`config.mk`:
```
export PLATFORM = ihp-sg13g2
export DESIGN_NAME = ex_stage_mdu
export DESIGN_NICKNAME = d
export VERILOG_FILES = /design/src/rtl/ex_stage_mdu.sv
export SDC_FILE = /design/constraint.sdc
export NUM_CORES = 2
export LEC_CHECK = 0
export ABC_AREA = 1
export BUFFER_PORTS_ARGS = -buffer_cell sg13g2_buf_2
export CAP_MARGIN = 15
export CORE_MARGIN = 20
export CORE_UTILIZATION = 60
export CTS_CLUSTER_DIAMETER = 40
export DETAILED_ROUTE_END_ITERATION = 8
export PLACE_DENSITY = 0.83
export SLEW_MARGIN = 20
export SYNTH_ARGS = -nofsm -noshare
export SYNTH_HDL_FRONTEND = slang
export SYNTH_SLANG_ARGS = --single-unit
```
`constraint.sdc`:
```
create_clock -name clock -period 7.7 [get_ports clock]
set_input_delay 1.54 -clock clock [delete_from_list [all_inputs] [get_ports clock]]
set_output_delay 1.54 -clock clock [all_outputs]
set_load 0.02 [all_outputs]
```
`src/rtl/ex_stage_mdu.sv`:
```
// rtl/ex_stage_mdu.sv - RISC-V execute stage with forwarding, multiplier, iterative divider and EX/MEM register
module ex_stage_mdu #(
    parameter int XLEN          = 32,
    parameter int REG_ADDR_W    = 5,
    parameter int DIV_EARLY_OUT = 1
) (
    input  logic                  clock,
    input  logic                  reset,
    input  logic                  in_valid,
    output logic                  in_ready,
    input  logic [4:0]            op,
    input  logic [XLEN-1:0]       operand_a,
    input  logic [XLEN-1:0]       operand_b,
    input  logic [1:0]            fwd_sel_a,
    input  logic [1:0]            fwd_sel_b,
    input  logic [XLEN-1:0]       wb_data,
    input  logic                  is_jump,
    input  logic [XLEN-1:0]       pt_wdata_in,
    input  logic [REG_ADDR_W-1:0] pt_rd_in,
    input  logic [XLEN-1:0]       pt_pc_in,
    input  logic                  mem_stall,
    input  logic                  flush,
    output logic                  out_valid,
    output logic [XLEN-1:0]       res_out,
    output logic [XLEN-1:0]       pt_wdata_out,
    output logic [REG_ADDR_W-1:0] pt_rd_out,
    output logic [XLEN-1:0]       pt_pc_out,
    output logic                  redirect_valid,
    output logic [XLEN-1:0]       redirect_addr,
    output logic                  busy
);

    localparam int SH_W  = $clog2(XLEN);
    localparam int CNT_W = $clog2(XLEN) + 1;

    localparam logic [4:0] OP_ADD = 5'd0,  OP_SUB = 5'd1,  OP_AND = 5'd2,  OP_OR = 5'd3;
    localparam logic [4:0] OP_XOR = 5'd4,  OP_SLL = 5'd5,  OP_SRL = 5'd6,  OP_SRA = 5'd7;
    localparam logic [4:0] OP_SLT = 5'd8,  OP_SLTU = 5'd9, OP_MUL = 5'd10, OP_MULH = 5'd11;
    localparam logic [4:0] OP_MULHSU = 5'd12, OP_MULHU = 5'd13, OP_DIV = 5'd14, OP_DIVU = 5'd15;
    localparam logic [4:0] OP_REM = 5'd16, OP_REMU = 5'd17;

    typedef enum logic [1:0] {S_IDLE, S_DIV, S_DONE} state_t;

    state_t                state;
    logic [CNT_W-1:0]      cnt;
    logic [XLEN-1:0]       op_a, op_b, alu_res;
    logic [2*XLEN-1:0]     a_ext, b_ext, prod;
    logic [SH_W-1:0]       shamt;
    logic                  is_div_op, is_single, fire;

    logic [XLEN-1:0]       quo, rem, dvs, dvd_raw;
    logic                  neg_q, neg_r, d_rem, d_zero, d_ovf;
    logic [XLEN-1:0]       d_wdata, d_pc;
    logic [REG_ADDR_W-1:0] d_rd;

    always_comb begin
        case (fwd_sel_a)
            2'd1:    op_a = res_out;
            2'd2:    op_a = wb_data;
            default: op_a = operand_a;
        endcase
        case (fwd_sel_b)
            2'd1:    op_b = res_out;
            2'd2:    op_b = wb_data;
            default: op_b = operand_b;
        endcase
    end

    assign is_div_op = (op >= OP_DIV) && (op <= OP_REMU);
    assign is_single = (op <= OP_MULHU);
    assign in_ready  = reset && (state == S_IDLE) && !mem_stall;
    assign fire      = in_valid && in_ready;
    assign shamt     = op_b[SH_W-1:0];

    // One shared multiplier: the operand extension picks signed/unsigned high-half variants.
    assign a_ext = {{XLEN{op_a[XLEN-1] && (op == OP_MULH || op == OP_MULHSU)}}, op_a};
    assign b_ext = {{XLEN{op_b[XLEN-1] && (op == OP_MULH)}}, op_b};
    assign prod  = a_ext * b_ext;

    always_comb begin
        case (op)
            OP_ADD:    alu_res = op_a + op_b;
            OP_SUB:    alu_res = op_a - op_b;
            OP_AND:    alu_res = op_a & op_b;
            OP_OR:     alu_res = op_a | op_b;
            OP_XOR:    alu_res = op_a ^ op_b;
            OP_SLL:    alu_res = op_a << shamt;
            OP_SRL:    alu_res = op_a >> shamt;
            OP_SRA:    alu_res = $signed(op_a) >>> shamt;
            OP_SLT:    alu_res = {{(XLEN-1){1'b0}}, $signed(op_a) < $signed(op_b)};
            OP_SLTU:   alu_res = {{(XLEN-1){1'b0}}, op_a < op_b};
            OP_MUL:    alu_res = prod[XLEN-1:0];
            OP_MULH, OP_MULHSU, OP_MULHU: alu_res = prod[2*XLEN-1:XLEN];
            default:   alu_res = '0;
        endcase
    end

    assign redirect_valid = fire && is_jump && is_single;
    assign redirect_addr  = redirect_valid ? {alu_res[XLEN-1:1], 1'b0} : '0;

    // Operand capture for the divider: magnitudes plus the sign of each result.
    logic            cap_signed, a_neg, b_neg;
    logic [XLEN-1:0] abs_a, abs_b;
    assign cap_signed = (op == OP_DIV) || (op == OP_REM);
    assign a_neg      = cap_signed && op_a[XLEN-1];
    assign b_neg      = cap_signed && op_b[XLEN-1];
    assign abs_a      = a_neg ? -op_a : op_a;
    assign abs_b      = b_neg ? -op_b : op_b;

    // Restoring step: the borrow out of the (XLEN+1)-bit subtract decides the quotient bit.
    logic [XLEN:0]   shifted, diff;
    logic            ge;
    logic [XLEN-1:0] rem_next, quo_next;
    assign shifted  = {rem, quo[XLEN-1]};
    assign diff     = shifted - {1'b0, dvs};
    assign ge       = !diff[XLEN];
    assign rem_next = ge ? diff[XLEN-1:0] : shifted[XLEN-1:0];
    assign quo_next = {quo[XLEN-2:0], ge};

    logic [XLEN-1:0] q_fix, r_fix, div_res;
    always_comb begin
        q_fix = neg_q ? -quo : quo;
        r_fix = neg_r ? -rem : rem;
        if (d_zero) begin
            q_fix = '1;
            r_fix = dvd_raw;
        end else if (d_ovf) begin
            q_fix = dvd_raw;
            r_fix = '0;
        end
        div_res = d_rem ? r_fix : q_fix;
    end

    always_ff @(posedge clock or negedge reset) begin
        if (!reset) begin
            state        <= S_IDLE;
            cnt          <= '0;
            busy         <= 1'b0;
            out_valid    <= 1'b0;
            res_out      <= '0;
            pt_wdata_out <= '0;
            pt_rd_out    <= '0;
            pt_pc_out    <= '0;
            quo          <= '0;
            rem          <= '0;
            dvs          <= '0;
            dvd_raw      <= '0;
            neg_q        <= 1'b0;
            neg_r        <= 1'b0;
            d_rem        <= 1'b0;
            d_zero       <= 1'b0;
            d_ovf        <= 1'b0;
            d_wdata      <= '0;
            d_rd         <= '0;
            d_pc         <= '0;
        end else if (flush) begin
            out_valid <= 1'b0;
            state     <= S_IDLE;
            busy      <= 1'b0;
            cnt       <= '0;
        end else begin
            case (state)
                S_IDLE: begin
                    if (fire && is_div_op) begin
                        state   <= S_DIV;
                        busy    <= 1'b1;
                        cnt     <= '0;
                        quo     <= abs_a;
                        rem     <= '0;
                        dvs     <= abs_b;
                        dvd_raw <= op_a;
                        neg_q   <= a_neg ^ b_neg;
                        neg_r   <= a_neg;
                        d_rem   <= (op == OP_REM) || (op == OP_REMU);
                        d_zero  <= (op_b == '0);
                        d_ovf   <= cap_signed && (op_a == {1'b1, {(XLEN-1){1'b0}}}) && (op_b == '1);
                        d_wdata <= pt_wdata_in;
                        d_rd    <= pt_rd_in;
                        d_pc    <= pt_pc_in;
                    end
                end
                S_DIV: begin
                    rem <= rem_next;
                    quo <= quo_next;
                    cnt <= cnt + 1'b1;
                    if (cnt == CNT_W'(XLEN-1) || ((DIV_EARLY_OUT != 0) && (d_zero || d_ovf)))
                        state <= S_DONE;
                end
                S_DONE: begin
                    if (!mem_stall) begin
                        state <= S_IDLE;
                        busy  <= 1'b0;
                    end
                end
                default: state <= S_IDLE;
            endcase

            if (!mem_stall) begin
                out_valid <= 1'b0;
                if (fire && !is_div_op) begin
                    res_out      <= alu_res;
                    pt_wdata_out <= pt_wdata_in;
                    pt_rd_out    <= pt_rd_in;
                    pt_pc_out    <= pt_pc_in;
                    out_valid    <= 1'b1;
                end else if (state == S_DONE) begin
                    res_out      <= div_res;
                    pt_wdata_out <= d_wdata;
                    pt_rd_out    <= d_rd;
                    pt_pc_out    <= d_pc;
                    out_valid    <= 1'b1;
                end
            end
        end
    end

endmodule

```
# [After elaboration in Yosys (flattened, before gate mapping)]
# Cells that the tools add are included.
[word_totals] regBits=313 inputBits=180 out_inout_bits=137
[classes] n_addsub=8 multipliers=1 n_lt_le_gt_ge=5 n_eq_ne=30 shift=3 mux=42 bitwise_logic=6 reduce_logical=36
[op_table] op="$mux 32" count=19
[op_table] op="$pmux 32 s12" count=1
[op_table] op="$pmux 32 s2" count=4
[op_table] op="$neg 32->32" count=4
[op_table] op="$eq 32x32->1 const B" count=2
[op_table] op="$lt 32x32->1" count=2
[op_table] op="$mul 33x33->64" count=1
[op_table] op="$eq 5x4->1 const B" count=7
[op_table] op="$sub 33x32->33" count=1
[op_table] op="$add 32x32->32" count=1
[op_table] op="$and 32x32->32" count=1
[op_table] op="$logic_not 32->1" count=1
[op_table] op="$or 32x32->32" count=1
[op_table] op="$shl 32x5->32" count=1
[op_table] op="$shr 32x5->32" count=1
[op_table] op="$sshr 32x5->32" count=1
[op_table] op="$sub 32x32->32" count=1
[op_table] op="$xor 32x32->32" count=1
[op_table] op="$eq 5x3->1 const B" count=4
[op_table] op="$reduce_and 3->1" count=5
[op_table] op="$logic_and 1x1->1" count=14
[op_table] op="$mux 6" count=2
[op_table] op="$pmux 6 s2" count=1
[op_table] op="$eq 5x2->1 const B" count=2
[op_table] op="27 further kinds" count=53

# [Longest topological paths before layout]
[logic_depth] depth_word=8 mapped_depth=89

# [Worst setup path before layout]
# No wires, ideal clock.
[synth_timing] path_type="input port to output port" from="in fwd_sel_a[1]" to="out redirect_addr[31]" arrival_time_ns=6.529 path_slack_ns=-0.369 path_stages=84 path_buffers=15 cell_sequence="buf_16 inv_2 nand2_2 buf_8 nand2_2 buf_16 nor2b_1 nor2_2 buf_16 nor2_2 buf_4 inv_1 nand3_1 nand3_1 buf_2 nand3_1 buf_2 nand2_1 [... 48 more ...] nand2_2 nand2_2 nand2_2 nand2_2 nand2_2 nand2_2 nand2_2 nand2_2 nand2_2 nand2_2 nand2_2 nand2_2 nand2_2 nand2_2 nand2_2 nand3_1 nand3_1 a21oi_1"
[synth_between] elab_chain_cells=6 elab_cells_between_ends=15 classes_between="2 x add/sub; 1 x mul; 2 x eq/ne; 3 x shift; 3 x mux; 3 x bitwise; 1 x reduce/logical"
[synth_lines] element="start: declaration" line="14" rtl="input logic [1:0] fwd_sel_a,"
[synth_lines] element="$eq 2x2->1 / $eq 2x1->1 (equally long branches)" line="57" rtl="case (fwd_sel_a)"
[synth_lines] element="$pmux 32 s2 *" line="57"
[synth_lines] element="$logic_and 1x1->1" line="76" rtl="assign a_ext = {{XLEN{op_a[XLEN-1] && (op == OP_MULH || op == OP_MULHSU)}}, op_a};"
[synth_lines] element="$mul 33x33->64" line="78" rtl="assign prod = a_ext * b_ext;"
[synth_lines] element="$pmux 32 s12 *" line="81" rtl="case (op)"
[synth_lines] element="$mux 32 *" line="99" rtl="assign redirect_addr = redirect_valid ? {alu_res[XLEN-1:1], 1'b0} : '0;"
[synth_lines] element="end: declaration" line="29" rtl="output logic [XLEN-1:0] redirect_addr,"
# Every way passes the cells marked *; elsewhere a longest branch is shown, timed or not.

# [Final worst setup path]
[layout_timing] from="in fwd_sel_b[1]" to="out redirect_addr[20]"
[layout_between] elab_chain_cells=6 elab_cells_between_ends=15 classes_between="2 x add/sub; 1 x mul; 2 x eq/ne; 3 x shift; 3 x mux; 3 x bitwise; 1 x reduce/logical"
[layout_lines] element="start: declaration" line="15" rtl="input logic [1:0] fwd_sel_b,"
[layout_lines] element="$eq 2x2->1 / $eq 2x1->1 (equally long branches)" line="62" rtl="case (fwd_sel_b)"
[layout_lines] element="$pmux 32 s2 *" line="62"
[layout_lines] element="$logic_and 1x1->1" line="77" rtl="assign b_ext = {{XLEN{op_b[XLEN-1] && (op == OP_MULH)}}, op_b};"
[layout_lines] element="$mul 33x33->64" line="78"
[layout_lines] element="$pmux 32 s12 *" line="81"
[layout_lines] element="$mux 32 *" line="99"
# Marks and branches as above.

==> qor.yml <==
cells_and_area:
  fin_nets: 16620
  n_fill_cell: 7061
  multi_input_area_um2: 99090
  areaGrowthSynthToFinish_pct: 31.95
  register_area_um2: 15330
  finalNonFillerCells: 16470
  fin_area_um2: 168100
  drive_gt1_frac: 0.1090
worst_hold_path:
  whs_path_depth: 2
  holdCritPathClass: "flop to flop"
  min_from: "d_pc[17]"
  holdPathEnd: "d_pc[17]"
critical_path:
  crit_type: "input port to output port"
  path_common_cell: "nand2_2"
  worst-r2r-setup-slack_ps: -2260
  slowest_delay_ps: 550
  arrival_ps: 9900
  slowest_stage: "xnor2_1"
  required_ps: 6160
  worst_setup_path_end_kind: "output port"
  worstReg2RegStart: "res_out[16]"
  reg2reg_depth: 81
  critPathLaunchType: "input port"
  crit_fanout: 7
  r2r_end: "res_out[30]"
sta:
  setup_ws_ps: -3737
  fin_crit_sh: 1.485
  slew_headroom: 0.6584
  drv_fanout: 0
  fin_skew_ps: 24.75
  setup_viol_count_final: 63
  rsz0062_at_grt: "yes"
  finalCriticalPeriod_ps: 11440
  tightest_slew_ps: 856.6
  timing.fmax_mhz: 87.43
  fin_setup_tns_ps: -165130
  hold_viol_final: 0
  final_max_slew_viol_count: 0
synth:
  synthMuxAreaShare: 0.001995
  yosys.area_share.simple: 0.3286
  synth_seq_cells: 313
  synth_cell_types: 41
  syn_area_um2: 127400
  synth_compound_gate_area_share: 0.1986
  synth_comb_area_leader: "simple AND/OR/NAND/NOR gates"
  syn_nets: 11930
  yosys.cell_count.top_type: "nor2_1"
  synth-xor-area-share: 0.2386
  ys.flop_type: "dfrbpq_1"
  ys_top_cells_by_count: "1651 x nor2_1, 1597 x nand2_1, 1175 x xor2_1, 1046 x a21oi_1, 918 x xnor2_1"
  syn_avg_cell_area_um2: 10.84
  yosysWarnings: 1
  synth_top_area_share: 0.1339
  synth_seq_area_share: 0.1204
  yosys.area.top_type: "xor2_1"
  netlist_instances: 11750
  synth_area_leaders: "xor2_1 13%, dfrbpq_1 12%, xnor2_1 10%"
placed_design:
  hpwl_mm: 388.2
  gp_congestion: 0.7484
  io_buffers: 315
  post-place-cells: 15690
  pre_cts_ws_ps: -1638
  dpl_cell_area_um2: 156900
global_routing:
  gr-total-overflow: 0
  grt_max_degree: 9
  antenna_found_initial: 1
  grt.total_usage: 0.2646
  grt_pass1_wl_mm: 774.7
  grt_pass1_vias: 100400
clocking:
  ctsHoldBuffers: 0
  max-clock-path-buffers: 3
  clk_latency_ps: 300
  htree_levels: 3
  cts_made_buffers: 55
  cts.reportedPaths.clkPinSlew_ps: 20
  cts_root_buffer: "buf_16"
  cts_tree: "built"
  cts_sinks: 313
die:
  pin_count: 317
  rows: 121
  tap_cells: 0
  core_um2: 210500
  die_w_um: 500.7
  die_h_um: 500.7
  dieArea_um2: 250700
  initial_core_util: 0.6049
routing:
  drt-total-wl_mm: 623.7
  vias_per_cell: 7.749
  wl_per_cell_um: 37.87
  drt_iter0_drc: 24990
  drt-pass1-iter-count: 9
  vias: 127600
  ant_nets: 0
  drc: 349
job:
  cap_violations: 0
run_status:
  violations: "DRC, setup timing"
  outcome: "complete, but fails checks"
==> worst max-delay path by stage <==
stage	startpoint	depth (start not counted)	to	slack [ps]
2_1_floorplan	fwd_sel_a[1]	83	redirect_addr[30]	-290
3_3_place_gp	fwd_sel_a[0]	57	redirect_addr[31]	-1280
3_5_place_dp	fwd_sel_a[1]	57	redirect_addr[31]	-1640
4_1_cts	fwd_sel_b[1]	73	redirect_addr[31]	-1240
5_1_grt	fwd_sel_b[1]	68	redirect_addr[31]	-3320
6_report	fwd_sel_b[1]	57	redirect_addr[20]	-3740
==> final cells by class <==
type                       instances  area share
clock inverter                    15   0.0006370
clock buffer                      64     0.01663
multi-input combinational       9800      0.5896
antenna                            2  0.00006478
tie                                1  0.00004319
timing repair buffer            5407      0.2720
sequential                       313     0.09124
inverter                         866     0.02979
==> through the flow <==
step           utilization  hold slack, ps
5_1_grt             0.7981           313.8
6_report            0.7982           293.9
2_1_floorplan            -           269.6
3_5_place_dp        0.7453           284.3
3_3_place_gp        0.7452           278.5
4_1_cts             0.7827           292.3
==> per-layer routing <==
metal	global-route usage	wire [um]	vias to the layer above
Metal3	0.3391	189300	20680
Metal2	0.5889	201600	53240
Metal5	0.01070	40930	-
Metal4	0.1593	191900	6555
Metal1	-	-	47130
==> placed cells by master (no fill, tap or decap), drive strengths merged, types with 157 or more instances in the layout <==
| master | synthesis | final |
|---|---|---|
| a21o | 437 | 437 |
| a21oi | 1072 | 1072 |
| a22oi | 157 | 157 |
| and2 | 366 | 366 |
| buf | 772 | 5471 |
| dfrbpq | 313 | 313 |
| inv | 866 | 881 |
| nand2 | 1819 | 1819 |
| nand2b | 286 | 286 |
| nand3 | 439 | 439 |
| nor2 | 1698 | 1698 |
| nor2b | 395 | 395 |
| o21ai | 803 | 803 |
| xnor2 | 918 | 918 |
| xor2 | 1175 | 1175 |
==> repair_timing <==
| item | CTS | global route |
|---|---|---|
| endpoints found under the setup margin | 32 | 61 |
| resized for setup | 213 | 356 |
| setup buffers | 549 | 339 |
| pin swaps | 216 | 404 |
| gates cloned | 0 | 0 |
==> worst max-delay path: cells and delay by family <==
family | cells | cell delay (ps)
AOI/OAI and AO/OA | 5 | 630
xor gates and xnor gates | 10 | 3110
buffers and inverters | 15 | 1660
and+or+nand+nor | 27 | 2770
==> kinds of logic after synthesis <==
logic type / count (synthesis)
AND/OR/NAND/NOR: 5163
AO/OA/AOI/OAI: 2530
XOR/XNOR: 2093
buffers and inverters: 1639
flip-flops: 313
multiplexers: 14
other: 1
Power is not shown: default switching activity piles up to over one toggle a cycle in this logic, so the estimate is an artifact.
